File: src/rtl/icache.sv
// Direct-mapped instruction cache: 1-cycle hits, word-by-word line refill, and support for
// 32-bit instructions that straddle two words or two lines (RVC aware).
module icache #(
   parameter int INDEX_BITS  = 4,
   parameter int OFFSET_BITS = 2
) (
   input  logic        clk_in,
   input  logic        rst_in,
   input  logic        rdy_in,
   input  logic        fetch_req,
   input  logic [31:0] fetch_pc,
   output logic        have_result,
   output logic [31:0] inst,
   output logic        mem_req,
   output logic [31:0] mem_addr,
   input  logic        mem_done,
   input  logic [31:0] mem_data
);
   localparam int LINES     = 1 << INDEX_BITS;
   localparam int WORDS     = 1 << OFFSET_BITS;
   localparam int TAG_BITS  = 30 - INDEX_BITS - OFFSET_BITS;
   localparam int BASE_BITS = 30 - OFFSET_BITS;
   localparam int SLOT_BITS = INDEX_BITS + OFFSET_BITS;
   localparam logic [OFFSET_BITS-1:0] CNT_ONE  = OFFSET_BITS'(1);
   localparam logic [OFFSET_BITS-1:0] CNT_LAST = OFFSET_BITS'(WORDS - 1);

   typedef enum logic [1:0] {IDLE = 2'd0, REFILL = 2'd1, CHECK = 2'd2} state_t;

   state_t                 state_r;
   logic [31:0]            data_r [LINES*WORDS];
   logic [TAG_BITS-1:0]    tag_r [LINES];
   logic [LINES-1:0]       valid_r;
   logic [31:1]            pc_r;
   logic                   lo_valid_r;
   logic [31:0]            lo_word_r;
   logic [BASE_BITS-1:0]   refill_base_r;
   logic [OFFSET_BITS-1:0] cnt_r;

   logic [31:1]            pc_s;
   logic [29:0]            w0_s;
   logic [29:0]            w1_s;
   logic                   hit0_s;
   logic                   hit1_s;
   logic                   w0_ok_s;
   logic [31:0]            word0_s;
   logic [15:0]            word1_lo_s;
   logic [15:0]            lo16_s;
   logic [15:0]            hi16_s;
   logic                   need1_s;
   logic                   all_hit_s;
   logic [BASE_BITS-1:0]   miss_base_s;
   logic                   unused_s;

   assign unused_s = fetch_pc[0];

   // Lookup of the request (IDLE) or of the latched PC (CHECK); w0's word may come from the latch
   always_comb begin
      if (state_r == CHECK) begin
         pc_s = pc_r;
      end else begin
         pc_s = fetch_pc[31:1];
      end
      w0_s       = pc_s[31:2];
      w1_s       = w0_s + 30'd1;
      hit0_s     = valid_r[w0_s[SLOT_BITS-1 -: INDEX_BITS]] &&
                   (tag_r[w0_s[SLOT_BITS-1 -: INDEX_BITS]] == w0_s[29 -: TAG_BITS]);
      hit1_s     = valid_r[w1_s[SLOT_BITS-1 -: INDEX_BITS]] &&
                   (tag_r[w1_s[SLOT_BITS-1 -: INDEX_BITS]] == w1_s[29 -: TAG_BITS]);
      word1_lo_s = data_r[w1_s[SLOT_BITS-1:0]][15:0];
      if (lo_valid_r) begin
         word0_s = lo_word_r;
      end else begin
         word0_s = data_r[w0_s[SLOT_BITS-1:0]];
      end
      w0_ok_s = lo_valid_r || hit0_s;
      if (pc_s[1]) begin
         lo16_s = word0_s[31:16];
      end else begin
         lo16_s = word0_s[15:0];
      end
      need1_s = pc_s[1] && (lo16_s[1:0] == 2'b11);
      if (lo16_s[1:0] != 2'b11) begin
         hi16_s = 16'h0000;
      end else if (pc_s[1]) begin
         hi16_s = word1_lo_s;
      end else begin
         hi16_s = word0_s[31:16];
      end
      all_hit_s = w0_ok_s && (!need1_s || hit1_s);
      if (!w0_ok_s) begin
         miss_base_s = w0_s[29:OFFSET_BITS];
      end else begin
         miss_base_s = w1_s[29:OFFSET_BITS];
      end
   end

   // Control FSM, line storage and registered outputs
   always_ff @(posedge clk_in) begin
      if (rst_in) begin
         state_r       <= IDLE;
         valid_r       <= '0;
         have_result   <= 1'b0;
         inst          <= 32'h0000_0000;
         mem_req       <= 1'b0;
         mem_addr      <= 32'h0000_0000;
         pc_r          <= 31'h0000_0000;
         lo_valid_r    <= 1'b0;
         lo_word_r     <= 32'h0000_0000;
         refill_base_r <= '0;
         cnt_r         <= '0;
      end else if (rdy_in) begin
         have_result <= 1'b0;
         case (state_r)
            IDLE, CHECK: begin
               if (state_r == CHECK || fetch_req) begin
                  if (all_hit_s) begin
                     have_result <= 1'b1;
                     inst        <= {hi16_s, lo16_s};
                     lo_valid_r  <= 1'b0;
                     state_r     <= IDLE;
                  end else begin
                     // w0's word is kept aside so w1's refill may safely evict its line
                     pc_r          <= pc_s;
                     lo_valid_r    <= w0_ok_s;
                     lo_word_r     <= word0_s;
                     refill_base_r <= miss_base_s;
                     cnt_r         <= '0;
                     mem_req       <= 1'b1;
                     mem_addr      <= {miss_base_s, {OFFSET_BITS{1'b0}}, 2'b00};
                     state_r       <= REFILL;
                  end
               end
            end
            REFILL: begin
               if (mem_req) begin
                  if (mem_done) begin
                     data_r[{refill_base_r[INDEX_BITS-1:0], cnt_r}] <= mem_data;
                     mem_req <= 1'b0;
                     if (cnt_r == CNT_LAST) begin
                        tag_r[refill_base_r[INDEX_BITS-1:0]]   <= refill_base_r[BASE_BITS-1 -: TAG_BITS];
                        valid_r[refill_base_r[INDEX_BITS-1:0]] <= 1'b1;
                        state_r <= CHECK;
                     end else begin
                        cnt_r <= cnt_r + CNT_ONE;
                     end
                  end
               end else begin
                  mem_req  <= 1'b1;
                  mem_addr <= {refill_base_r, cnt_r, 2'b00};
               end
            end
            default: begin
               state_r <= IDLE;
               mem_req <= 1'b0;
            end
         endcase
      end
   end
endmodule

File: config.mk
export PLATFORM = ihp-sg13g2
export DESIGN_NAME = icache
export DESIGN_NICKNAME = d
export VERILOG_FILES = /design/src/rtl/icache.sv
export SDC_FILE = /design/constraint.sdc
export NUM_CORES = 2
export LEC_CHECK = 0
export ABC_AREA = 1
export BUFFER_PORTS_ARGS = -buffer_cell sg13g2_buf_1
export CORE_ASPECT_RATIO = 1.5
export CORE_UTILIZATION = 65
export DETAILED_ROUTE_END_ITERATION = 10
export PLACE_DENSITY = 0.95
export SLEW_MARGIN = 20
export SYNTH_ARGS = -nofsm -noshare
export SYNTH_HDL_FRONTEND = slang
export SYNTH_SLANG_ARGS = --single-unit
File: constraint.sdc
create_clock -name clk_in -period 5.2 [get_ports clk_in]
set_clock_uncertainty 0.05 [all_clocks]
set_input_delay 0.78 -clock clk_in [delete_from_list [all_inputs] [get_ports clk_in]]
set_output_delay 0.78 -clock clk_in [all_outputs]
set_load 0.02 [all_outputs]
File: ihp-sg13g2_excerpts/config.mk
# Excerpt of ihp-sg13g2/config.mk
# A value set with ?= is a default, which the design's own settings replace.
export DONT_USE_CELLS += \
sg13g2_lgcp_1 \
sg13g2_sighold \
sg13g2_slgcp_1 \
sg13g2_dfrbp_2
export IO_PLACER_V ?= Metal2
export IO_PLACER_H ?= Metal3
export CORE_MARGIN ?= 17.5
export PLACE_DENSITY ?= 0.65
export MIN_ROUTING_LAYER    ?= Metal2
export MAX_ROUTING_LAYER    ?= Metal5
File: ihp-sg13g2_excerpts/tech.lef
# Excerpt of ihp-sg13g2/lef/sg13g2_tech.lef
LAYER Metal2
  TYPE ROUTING ;
  DIRECTION VERTICAL ;
  PITCH 0.48 ;
  WIDTH 0.20 ;
END Metal2
LAYER Metal3
  TYPE ROUTING ;
  DIRECTION HORIZONTAL ;
  PITCH 0.42 ;
  WIDTH 0.20 ;
END Metal3
LAYER Metal4
  TYPE ROUTING ;
  DIRECTION VERTICAL ;
  PITCH 0.48 ;
  WIDTH 0.20 ;
END Metal4
LAYER Metal5
  TYPE ROUTING ;
  DIRECTION HORIZONTAL ;
  PITCH 0.42 ;
  WIDTH 0.20 ;
END Metal5
# Excerpt of ihp-sg13g2/lef/sg13g2_stdcell.lef
SITE CoreSite
  CLASS CORE ;
  SIZE 0.48 BY 3.78 ;
END CoreSite
File: ihp-sg13g2_excerpts/setRC.tcl
# Excerpt of ihp-sg13g2/setRC.tcl
# kohm/um and pF/um, for estimates until the routed wires are extracted.
set_layer_rc -layer Metal2 -resistance 2.53519E-03 -capacitance 1.69121E-04
set_layer_rc -layer Metal3 -resistance 1.54329E-03 -capacitance 1.82832E-04
set_layer_rc -layer Metal4 -resistance 6.31424E-04 -capacitance 1.66454E-04
set_layer_rc -layer Metal5 -resistance 6.84051E-04 -capacitance 8.57431E-05
set_wire_rc -signal -resistance 2.07259E-03 -capacitance 1.73072E-04
set_wire_rc -clock -resistance 2.48603E-03 -capacitance 1.44812E-04
File: ihp-sg13g2_excerpts/cells.lib
/* Parts of the Liberty data used for synthesis and timing (excerpt, values as in the source). It
   holds, for a selection of cell families, the type with the most total area after synthesis. Some
   cells of the worst setup path after layout are included. Delay tables are given for some arcs of
   that path. Other cells, attributes and tables are omitted. */
/* ihp-sg13g2/lib/sg13g2_stdcell_typ_1p20V_25C.lib */
library (sg13g2_stdcell_typ_1p20V_25C) {
  delay_model : table_lookup;
  capacitive_load_unit (1,pf);
  leakage_power_unit : "1pW";
  time_unit : "1ns";
  voltage_unit : "1V";
  nom_temperature : 25;
  nom_voltage : 1.2;
  operating_conditions (sg13g2_stdcell_typ_1p20V_25C) {
    process : 1;
    temperature : 25;
    voltage : 1.2;
  }
  lu_table_template (TIMING_DELAY_7x7ds1) {
    variable_1 : input_net_transition;
    variable_2 : total_output_net_capacitance;
  }
  cell (sg13g2_a22oi_1) {
    area : 10.8486;
    cell_leakage_power : 138.865;
    pin (Y) {
      direction : "output";
      function : "!((A1*A2)+(B1*B2))";
      max_capacitance : 0.3;
    }
    pin (A1) {
      direction : "input";
      capacitance : 0.00310361;
      rise_capacitance : 0.00308057;
      fall_capacitance : 0.00312665;
    }
    pin (A2) {
      direction : "input";
      capacitance : 0.00309569;
      rise_capacitance : 0.00314706;
      fall_capacitance : 0.00304433;
    }
    pin (B1) {
      direction : "input";
      capacitance : 0.00303787;
      rise_capacitance : 0.00317505;
      fall_capacitance : 0.0029007;
    }
    pin (B2) {
      direction : "input";
      capacitance : 0.00301539;
      rise_capacitance : 0.00307879;
      fall_capacitance : 0.002952;
    }
  }
  cell (sg13g2_buf_1) {
    area : 7.2576;
    cell_leakage_power : 110.317;
    pin (X) {
      direction : "output";
      function : "A";
      max_capacitance : 0.3;
    }
    pin (A) {
      direction : "input";
      capacitance : 0.00226339;
      rise_capacitance : 0.00229273;
      fall_capacitance : 0.00223405;
    }
  }
  cell (sg13g2_buf_4) {
    area : 14.5152;
    pin (X) {
      direction : "output";
      function : "A";
      max_capacitance : 1.2;
      timing () {
        related_pin : "A";
        timing_sense : positive_unate;
        timing_type : combinational;
        cell_rise (TIMING_DELAY_7x7ds1) {
          index_1 ("0.0186, 0.0966, 0.174, 0.3294, 0.6408, 1.263, 2.5074");
          index_2 ("0.001, 0.0936, 0.156, 0.2592, 0.432, 0.72, 1.2");
          values ( \
            "0.0708627, 0.146472, 0.190494, 0.262318, 0.382614, 0.582578, 0.915767", \
            "0.112562, 0.189354, 0.233147, 0.305124, 0.425221, 0.625319, 0.958699", \
            "0.142069, 0.221334, 0.264958, 0.336668, 0.456993, 0.657009, 0.989728", \
            "0.186016, 0.270647, 0.313167, 0.384914, 0.504516, 0.704125, 1.03711", \
            "0.250398, 0.343617, 0.387176, 0.458528, 0.576566, 0.774763, 1.10751", \
            "0.343592, 0.452729, 0.497676, 0.567669, 0.685707, 0.882699, 1.21466", \
            "0.476174, 0.609273, 0.659483, 0.731131, 0.84833, 1.04444, 1.3752" \
          );
        }
      }
    }
    pin (A) {
      direction : "input";
      capacitance : 0.00370215;
      rise_capacitance : 0.0038592;
      fall_capacitance : 0.00354511;
    }
  }
  cell (sg13g2_dfrbpq_1) {
    area : 48.9888;
    cell_leakage_power : 510.516;
    pin (Q) {
      direction : "output";
      function : "IQ";
      max_capacitance : 0.3;
    }
    pin (CLK) {
      direction : "input";
      capacitance : 0.00276968;
      rise_capacitance : 0.00296935;
      fall_capacitance : 0.00253673;
    }
    pin (D) {
      direction : "input";
      capacitance : 0.00141962;
      rise_capacitance : 0.00140953;
      fall_capacitance : 0.00142972;
    }
    pin (RESET_B) {
      direction : "input";
      capacitance : 0.00508666;
      rise_capacitance : 0.00509659;
      fall_capacitance : 0.00507838;
    }
    ff (IQ,IQN) {
      clear : "RESET_B'";
      clocked_on : "CLK";
      next_state : "D";
    }
  }
  cell (sg13g2_inv_8) {
    area : 18.144;
    pin (Y) {
      direction : "output";
      function : "!(A)";
      max_capacitance : 2.4;
      timing () {
        related_pin : "A";
        timing_sense : negative_unate;
        timing_type : combinational;
        cell_rise (TIMING_DELAY_7x7ds1) {
          index_1 ("0.0186, 0.0966, 0.174, 0.3294, 0.6408, 1.263, 2.5074");
          index_2 ("0.001, 0.1872, 0.312, 0.5184, 0.864, 1.44, 2.4");
          values ( \
            "0.0163317, 0.0846279, 0.12808, 0.199868, 0.319812, 0.520044, 0.853016", \
            "0.0300496, 0.127015, 0.172225, 0.244338, 0.364367, 0.565383, 0.897713", \
            "0.0366033, 0.160663, 0.211124, 0.285928, 0.406703, 0.606652, 0.940107", \
            "0.0441293, 0.212411, 0.276005, 0.363332, 0.492021, 0.694798, 1.02802", \
            "0.0523154, 0.28743, 0.373348, 0.487656, 0.642536, 0.864862, 1.20697", \
            "0.0593359, 0.384414, 0.507394, 0.663035, 0.869787, 1.14378, 1.53119", \
            "0.062054, 0.504316, 0.679407, 0.904246, 1.1909, 1.56416, 2.05753" \
          );
        }
      }
    }
    pin (A) {
      direction : "input";
      capacitance : 0.0224507;
      rise_capacitance : 0.0228521;
      fall_capacitance : 0.0220493;
    }
  }
  cell (sg13g2_nand2_1) {
    area : 7.2576;
    cell_leakage_power : 81.2456;
    pin (Y) {
      direction : "output";
      function : "!(A*B)";
      max_capacitance : 0.3;
    }
    pin (A) {
      direction : "input";
      capacitance : 0.00288593;
      rise_capacitance : 0.00292764;
      fall_capacitance : 0.00284422;
    }
    pin (B) {
      direction : "input";
      capacitance : 0.00297812;
      rise_capacitance : 0.00309603;
      fall_capacitance : 0.0028602;
    }
  }
  cell (sg13g2_o21ai_1) {
    area : 9.072;
    cell_leakage_power : 126.64;
    pin (Y) {
      direction : "output";
      function : "!((A1+A2)*B1)";
      max_capacitance : 0.3;
      timing () {
        related_pin : "A2";
        timing_sense : negative_unate;
        timing_type : combinational;
        cell_fall (TIMING_DELAY_7x7ds1) {
          index_1 ("0.0186, 0.0966, 0.174, 0.3294, 0.6408, 1.263, 2.5074");
          index_2 ("0.001, 0.0234, 0.039, 0.0648, 0.108, 0.18, 0.3");
          values ( \
            "0.0393224, 0.133673, 0.19786, 0.304057, 0.481726, 0.777599, 1.27088", \
            "0.0625656, 0.168741, 0.233757, 0.340186, 0.518086, 0.81456, 1.30742", \
            "0.0752713, 0.197652, 0.26575, 0.373535, 0.551716, 0.848064, 1.34173", \
            "0.0903018, 0.244209, 0.320506, 0.435625, 0.617644, 0.914489, 1.40805", \
            "0.105905, 0.314431, 0.408094, 0.540585, 0.739224, 1.04678, 1.54334", \
            "0.119384, 0.412472, 0.536391, 0.703169, 0.938571, 1.28172, 1.80436", \
            "0.127418, 0.532428, 0.707497, 0.935265, 1.23622, 1.65535, 2.25106" \
          );
        }
      }
    }
    pin (A1) {
      direction : "input";
      capacitance : 0.00337155;
      rise_capacitance : 0.00346418;
      fall_capacitance : 0.00327892;
    }
    pin (A2) {
      direction : "input";
      capacitance : 0.0033406;
      rise_capacitance : 0.00352754;
      fall_capacitance : 0.00315366;
    }
    pin (B1) {
      direction : "input";
      capacitance : 0.00320963;
      rise_capacitance : 0.00329962;
      fall_capacitance : 0.00311964;
    }
  }
}
# --- After elaboration in Yosys (flattened, before gate mapping) ---
# Memories as Yosys holds them, arrays and structs flattened.
# Cells that the tools add are included.
# W data, S select, Z words.
totals:
  wordCells: 105
  output_inout_bits: 66
  ramBits: 2432
  mem_count: 2
  in_bits: 69
  reg_bits: 178
classes:
  n_bitwise: 2
  n_lt_le_gt_ge: 4
  n_eq_ne: 14
  reduce_logical: 20
  add_sub_neg: 2
  mux: 50
mem_list:
  columns: ["name", "depth", "word_bits", "read_ports", "rd_clocked_by_memory_dff", "write_ports", "line", "rtl"]
  rows:
  - ["data_r", 64, 32, 2, 0, 1, "30", "logic [31:0] data_r [LINES*WORDS];"]
  - ["tag_r", 16, 24, 2, 0, 1, "31", "logic [TAG_BITS-1:0] tag_r [LINES];"]
op_table:
  columns: ["operator", "count"]
  rows:
  - ["$mux W32", 4]
  - ["$pmux W32 S2", 1]
  - ["$eq A24 B24 Y1", 2]
  - ["$mux W16", 3]
  - ["$mux W31", 1]
  - ["$add A30 B1 Y30 const B", 1]
  - ["$mux W28", 1]
  - ["$mux W1", 25]
  - ["$mux W2", 9]
  - ["$ne A2 B2 Y1 const B", 8]
  - ["$or A16 B16 Y16", 1]
  - ["$lt A4 B5 Y1 const B", 3]
  - ["$reduce_and A5 Y1", 3]
  - ["$bmux W1 S4", 2]
  - ["$pmux W2 S2", 2]
  - ["$reduce_and A4 Y1", 2]
  - ["$reduce_and A7 Y1", 1]
  - ["$eq A2 B2 Y1 const B", 3]
  - ["$reduce_and A3 Y1", 2]
  - ["$logic_and A1 B1 Y1", 5]
  - ["$demux W1 S4", 1]
  - ["$ge A4 B1 Y1 const B", 1]
  - ["$logic_or A1 B1 Y1", 3]
  - ["$add A2 B1 Y2 const B", 1]
  - ["7 further kinds", 7]

# --- Longest topological paths before layout ---
# An unclocked memory read counts as a cell.
logic_depth:
  ltp_word: 13
  ltp_mapped: 37
  mapped_depth_nobuf: 29

# --- Least setup slack after synthesis ---
# Ideal clock, no wire load.
synth_timing:
  path_type: "input-to-reg"
  start: "in fetch_pc[5]"
  end: "reg lo_word_r[17]"
  path_slack_ns: 2.106
  setup_ns: 0.122
  stages: 31
  arrival_time_ns: 2.922
  required_time_ns: 5.028
  cell_sequence: "nand2_2 > nand2_2 > inv_1 > buf_4 > nor2_1 > buf_4 > nand2_2 > nand2_2 > nand2_1 > buf_4 > buf_8 > buf_8 > buf_8 > buf_8 > buf_4 > o21ai_1 > nand3_1 > nand3_1 > and2_1 > xnor2_1 > nand2_2 > nor2_2 > nand3_1 > nand2_2 > nand2_2 > nand2_2 > buf_8 > buf_16 > buf_16 > o21ai_1 > a21oi_2"
synth_between:
  elab_chain_len: 11
  word_cells_on_any_way: 22
synth_rtl:
  columns: ["item", "line", "rtl"]
  rows:
  - ["start: declaration", "11", "input logic [31:0] fetch_pc,"]
  - ["$mux W31 (*)", "58", "if (state_r == CHECK) begin"]
  - ["branches (longest 10 deep; another with $add A30 B1 Y30)", null, null]
  - ["end signal: assignment", "125", "lo_word_r <= word0_s;"]
  - ["end: declaration", "35", "logic [31:0] lo_word_r;"]
# Mark *: on every way between the ends. The select of a mux whose other input is x is not followed.
# A chain may end at the register's enable or synchronous reset.

# --- Worst setup path in the final report ---
layout_timing:
  start: "reg state_r[0]"
  end: "reg lo_word_r[4]"
layout_between:
  elab_chain_len: 12
  word_cells_on_any_way: 26
layout_rtl:
  columns: ["item", "line", "rtl"]
  rows:
  - ["start: declaration", "29", "state_t state_r;"]
  - ["start signal: assignment", "100", "state_r <= IDLE;"]
  - ["start signal: assignment", "120", "state_r <= IDLE;"]
  - ["start signal: assignment", "130", "state_r <= REFILL;"]
  - ["branches (longest 12 deep; another with $add A30 B1 Y30)", null, null]
# Several ways; the timed one is not identified. The select of a mux whose other input is x is not followed.

# --- Cells and area after synthesis, for the excerpt's cell types ---
synth_cell_usage:
  columns: ["cell", "count", "total_area_um2"]
  rows:
  - ["dfrbpq_1", 2608, 127762.8]
  - ["o21ai_1", 2937, 26644.5]
  - ["nand2_1", 3349, 24305.7]
  - ["a22oi_1", 1386, 15036.2]
  - ["buf_1", 1121, 8135.8]
  - ["buf_4", 117, 1698.3]
  - ["inv_8", 2, 36.3]
  - ["types not in the excerpt (33)", 3424, 33042.0]
  - ["all cells", 14944, 236661.5]

# --- Cell delays on the worst setup path of the routed design ---
# Loads are pin plus wire capacitance. Wire resistance can move a delay away from a plain table lookup.
layout_launch:
  path_type: "reg-to-reg"
  launch_clk_at_ns: 0.4442
layout_arcs:
  columns: ["cell", "pins", "edge_in_out", "input_wire_delay_ns", "in_slew_ns", "output_load_pF", "cell_delay_ns", "t_out_ns"]
  rows:
  - ["dfrbpq_1", "CLK -> Q", "rise -> fall", 0.0000, 0.0244, 0.0575, 0.2870, 0.7312]
  - ["inv_8", "A -> Y", "fall -> rise", 0.0008, 0.1802, 0.0990, 0.0992, 0.8311]
  - ["nand2_2", "A -> Y", "rise -> fall", 0.0016, 0.0892, 0.0594, 0.1911, 1.0238]
  - ["buf_2", "A -> X", "fall -> fall", 0.0026, 0.1852, 0.0875, 0.2331, 1.2595]
  - ["nand2_1", "A -> Y", "fall -> rise", 0.0038, 0.1430, 0.0061, 0.0728, 1.3361]
  - ["nand2_1", "B -> Y", "rise -> fall", 0.0000, 0.0561, 0.0368, 0.2004, 1.5365]
  - ["nor2_2", "A -> Y", "fall -> rise", 0.0003, 0.2142, 0.0259, 0.1783, 1.7151]
  - ["buf_4", "A -> X", "rise -> rise", 0.0003, 0.1384, 0.1034, 0.2088, 1.9242]
  - ["buf_2", "A -> X", "rise -> rise", 0.0107, 0.1166, 0.0833, 0.2207, 2.1556]
  - ["buf_2", "A -> X", "rise -> rise", 0.0045, 0.1751, 0.0608, 0.2088, 2.3689]
  - ["buf_1", "A -> X", "rise -> rise", 0.0022, 0.1307, 0.0361, 0.1936, 2.5647]
  - ["buf_1", "A -> X", "rise -> rise", 0.0009, 0.1527, 0.0480, 0.2326, 2.7982]
  - ["[... 10 more ...]", null, null, null, null, null, null, null]
  - ["buf_2", "A -> X", "rise -> rise", 0.0010, 0.1380, 0.0312, 0.1535, 4.1602]
  - ["nand2_1", "B -> Y", "rise -> fall", 0.0002, 0.0750, 0.0101, 0.0943, 4.2546]
  - ["nor2_1", "B -> Y", "fall -> rise", 0.0000, 0.0926, 0.0131, 0.1350, 4.3897]
  - ["nand2_2", "B -> Y", "rise -> fall", 0.0002, 0.1412, 0.0281, 0.1372, 4.5271]
  - ["nand2_2", "A -> Y", "fall -> rise", 0.0011, 0.1068, 0.0296, 0.0985, 4.6267]
  - ["nand2_2", "A -> Y", "rise -> fall", 0.0002, 0.1186, 0.0151, 0.0913, 4.7181]
  - ["buf_8", "A -> X", "fall -> fall", 0.0001, 0.0764, 0.0650, 0.1121, 4.8304]
  - ["inv_8", "A -> Y", "fall -> rise", 0.0028, 0.0406, 0.0559, 0.0416, 4.8749]
  - ["buf_2", "A -> X", "rise -> rise", 0.0024, 0.0386, 0.0445, 0.1322, 5.0095]
  - ["buf_2", "A -> X", "rise -> rise", 0.0004, 0.0992, 0.0488, 0.1681, 5.1780]
  - ["o21ai_1", "A2 -> Y", "rise -> fall", 0.0004, 0.1062, 0.0124, 0.1189, 5.2973]
  - ["a21oi_1", "B1 -> Y", "fall -> rise", 0.0002, 0.1077, 0.0088, 0.1240, 5.4216]
layout_capture:
  arrival_time_ns: 5.4217
  required_time_ns: 5.4505
  path_slack_ns: 0.0288

==> metrics <==
result of the run=completed; cell type with the highest occurrence count on the critical path=sg13g2_nand2_1; internal power contribution=40,820 uW; Die X-Extent=527.7 um; f_max=193.4 MHz; Core Area=362,700 sq um; Tmin final=5171 ps; first drt pass iteration count=8; slowest cell delay on critical path=290 ps; distinct cell type count of the synthesized netlist=40; largest net degree at the start of global routing=9; overall routed net length=842.3 mm; total congestion overflow=0; Filler cells=10,960; relative contribution of the clock network to total power=37.0%; Tapcells=0; Most used DFF post-synth=sg13g2_dfrbpq_1; worst setup path category=reg2reg; worst hold path type=reg2reg; leakage power=7.746 uW; startpoint types=flip-flop; worst relative slew slack=55.32%; total of max-cap violations=0; post-synthesis instance area=236,700 sq um; number of nets in the layout=18,840; number of port buffers=131; effective utilization at floorplan=65.27%; slowest CP cell=sg13g2_dfrbpq_1; clock tree sinks=2,608; area fraction of the dominant cell type after synthesis=53.99%; number of buffers created by CTS=399; area taken by flip-flops and latches=127,800 sq um; slew at the pin closest to its max-slew limit=1120 ps; antenna violations before repair=1; insertion delay of the later-clocked pin in the worst-skew pair=470 ps; largest area contributor in the synthesized netlist=sg13g2_dfrbpq_1; sequential element share of the synthesized area=53.99%; combinational group share of total power=9.9%; Final Hold Viols=0; pins over their fanout limit=0; fin worst setup slack=28.84 ps; CTS tree=done; die span in y=774.1 um; placed wire-length estimate=525.3 mm; Worst Setup End Kind=flip-flop; highest ir drop seen on vdd=10.76 mV; post-route total power=51,650 uW; Mean Syn Cell Area=15.84 sq um; Reg power frac=53.2%; area taken by multi-input logic gates=91,890 sq um; post-detailed-route via-to-cell ratio=8.175; total vias in the final route=153,800; Boundary Pins=135; area of all placed cells without fillers=278,900 sq um; CP Max Fanout=8; Final Wtd Congestion=0.5861; flip-flop and latch count after synthesis=2,608; Worst EP arrival=5420 ps; wire length per cell=44.77 um; power per standard cell area=185.2 nW/um^2; Setup violations, final=0; worst-case setup slack after placement=-68.26 ps; Synth area leaders=sg13g2_dfrbpq_1 (54%), sg13g2_o21ai_1 (11%), sg13g2_nand2_1 (10%), sg13g2_a22oi_1 (6.4%), sg13g2_nand3_1 (4.2%); switching power total=10,820 uW; diode count=0; Required @ worst endpoint=5450 ps; Cells after Synth=14,940; period utilization=99.45%; die area=408,500 sq um; number of global-route vias before repair=136,900; most frequent cells in the layout=sg13g2_nand2_1 (3,348), sg13g2_o21ai_1 (2,937), sg13g2_dfrbpq_1 (2,608), sg13g2_tiehi (2,608), sg13g2_buf_1 (2,282); setup repair after global routing missed its margin=no; violation count after the first detailed-route iteration=25,590; row count=195; root buf cell=sg13g2_buf_16; global-route usage over all layers=25.34%; clock transition at the registers of the reported paths=30 ps; global-route wire length before repair=1187 mm; maximum clock path buffer count=4; fin. max-slew vios=0; H-tree levels=6; DRC=0; post-detailed-placement cell area=258,800 sq um; layout overhead on the synthesized area=17.83%; Yosys warning count=1; share of cells above drive strength 1=4.151%; remaining antenna violation count after routing=0; post-cts hold buffer count=0; most common cell after layout, fill and taps aside=sg13g2_nand2_1; fraction of power spent switching nets=20.95%
-- sequential cells by signal (all words and copies together) (netlist names), 2 cells and up --
signal	count
state_r	2
refill_base_r	28
tag_r	384
mem_addr	30
pc_r	31
valid_r	16
cnt_r	2
inst	32
lo_word_r	32
data_r	2048
-- worst paths after layout --
| path | from | endpoint | slack (ps) | cells after the start |
|---|---|---|---|---|
| worst max-delay path | state_r[0] | lo_word_r[4] | 30 | 33 |
| worst min register to register | tag_r[9][15] | tag_r[9][15] | 240 | 2 |
| worst max register to register | state_r[0] | lo_word_r[4] | 30 | 33 |
| worst min-delay path | tag_r[9][15] | tag_r[9][15] | 240 | 2 |
-- routing by layer --
metal,global-route usage (%),wire [um]
Metal5,0.5063,17530
Metal4,17.55,248400
Metal3,30.13,276900
Metal2,57.41,299400
-- Yosys cell counts, types with 2 or more instances --
master and instances:
sg13g2_dfrbpq_1 2608, sg13g2_nand2b_1 254, sg13g2_and2_1 17, sg13g2_a21o_1 61, sg13g2_buf_1 1121, sg13g2_or4_1 2, sg13g2_nand4_1 127, sg13g2_buf_16 21
sg13g2_nor2_2 21, sg13g2_nor3_1 26, sg13g2_nor2_1 157, sg13g2_nand3b_1 8, sg13g2_and3_1 4, sg13g2_inv_8 2, sg13g2_nand3_1 1089, sg13g2_inv_4 2
sg13g2_nand2_1 3349, sg13g2_buf_4 117, sg13g2_nor3_2 3, sg13g2_nand2b_2 2, sg13g2_nor4_1 10, sg13g2_xnor2_1 15, sg13g2_inv_2 9, sg13g2_buf_8 69
sg13g2_a22oi_1 1386, sg13g2_buf_2 293, sg13g2_mux2_1 12, sg13g2_a221oi_1 71, sg13g2_nor2b_1 30, sg13g2_a21oi_2 88, sg13g2_a21oi_1 642, sg13g2_o21ai_1 2937
sg13g2_inv_1 342, sg13g2_nand2_2 42, sg13g2_nor2b_2 2
-- power by group through the flow --
stage | registers, uW | logic [uW] | clock network, uW
final | 27500 | 5100 | 19100
after CTS | 27500 | 4660 | 18700
after detailed placement | 27700 | 4420 | 0
after floorplan | 27700 | 2820 | 0
after global routing | 27500 | 5220 | 19400
after global placement | 27700 | 4320 | 0
-- area by class of cell --
cell class	count	share of cell area [%]
inverters	355	0.7123
flip-flops and latches	2608	45.81
clock buffers	441	7.172
multi-input cells	10360	32.95
repair buffers	2442	6.570
tie cells	2610	6.792
-- per-stage QoR --
stage	hold slack, ps	std cells	TNS, ps	util [%]
floorplan	215.7	17550	0	-
global placement	226.2	18370	0	71.37
detailed placement	227.8	18370	-525.7	71.37
CTS	238.7	18810	0	76.90
global route	251.1	18810	0	76.91
finish	235.6	18810	0	76.91
-- cell families after synthesis --
logic type             synth area share [%]
XOR/XNOR                            0.09813
AND/OR/NAND/NOR                       17.23
flip-flops                            53.99
buffers and inverters                 7.214
AO/OA/AOI/OAI                         21.38
other                              0.006133
multiplexers                        0.09200
-- timing repair --
item                       CTS  global route
setup buffers                2             2
pin swaps                    0             1
setup endpoints to repair   99           133
resized for setup            3             7
-- worst max-delay path, delay by kind of cell (launching register included) --
kind	cells	cell delay [ps]
buffers and inverters	13	2180
and+or+nand+nor	17	2120
AOI/OAI and AO/OA	3	340
DFF	1	290
Power figures use the tool's default switching activity.
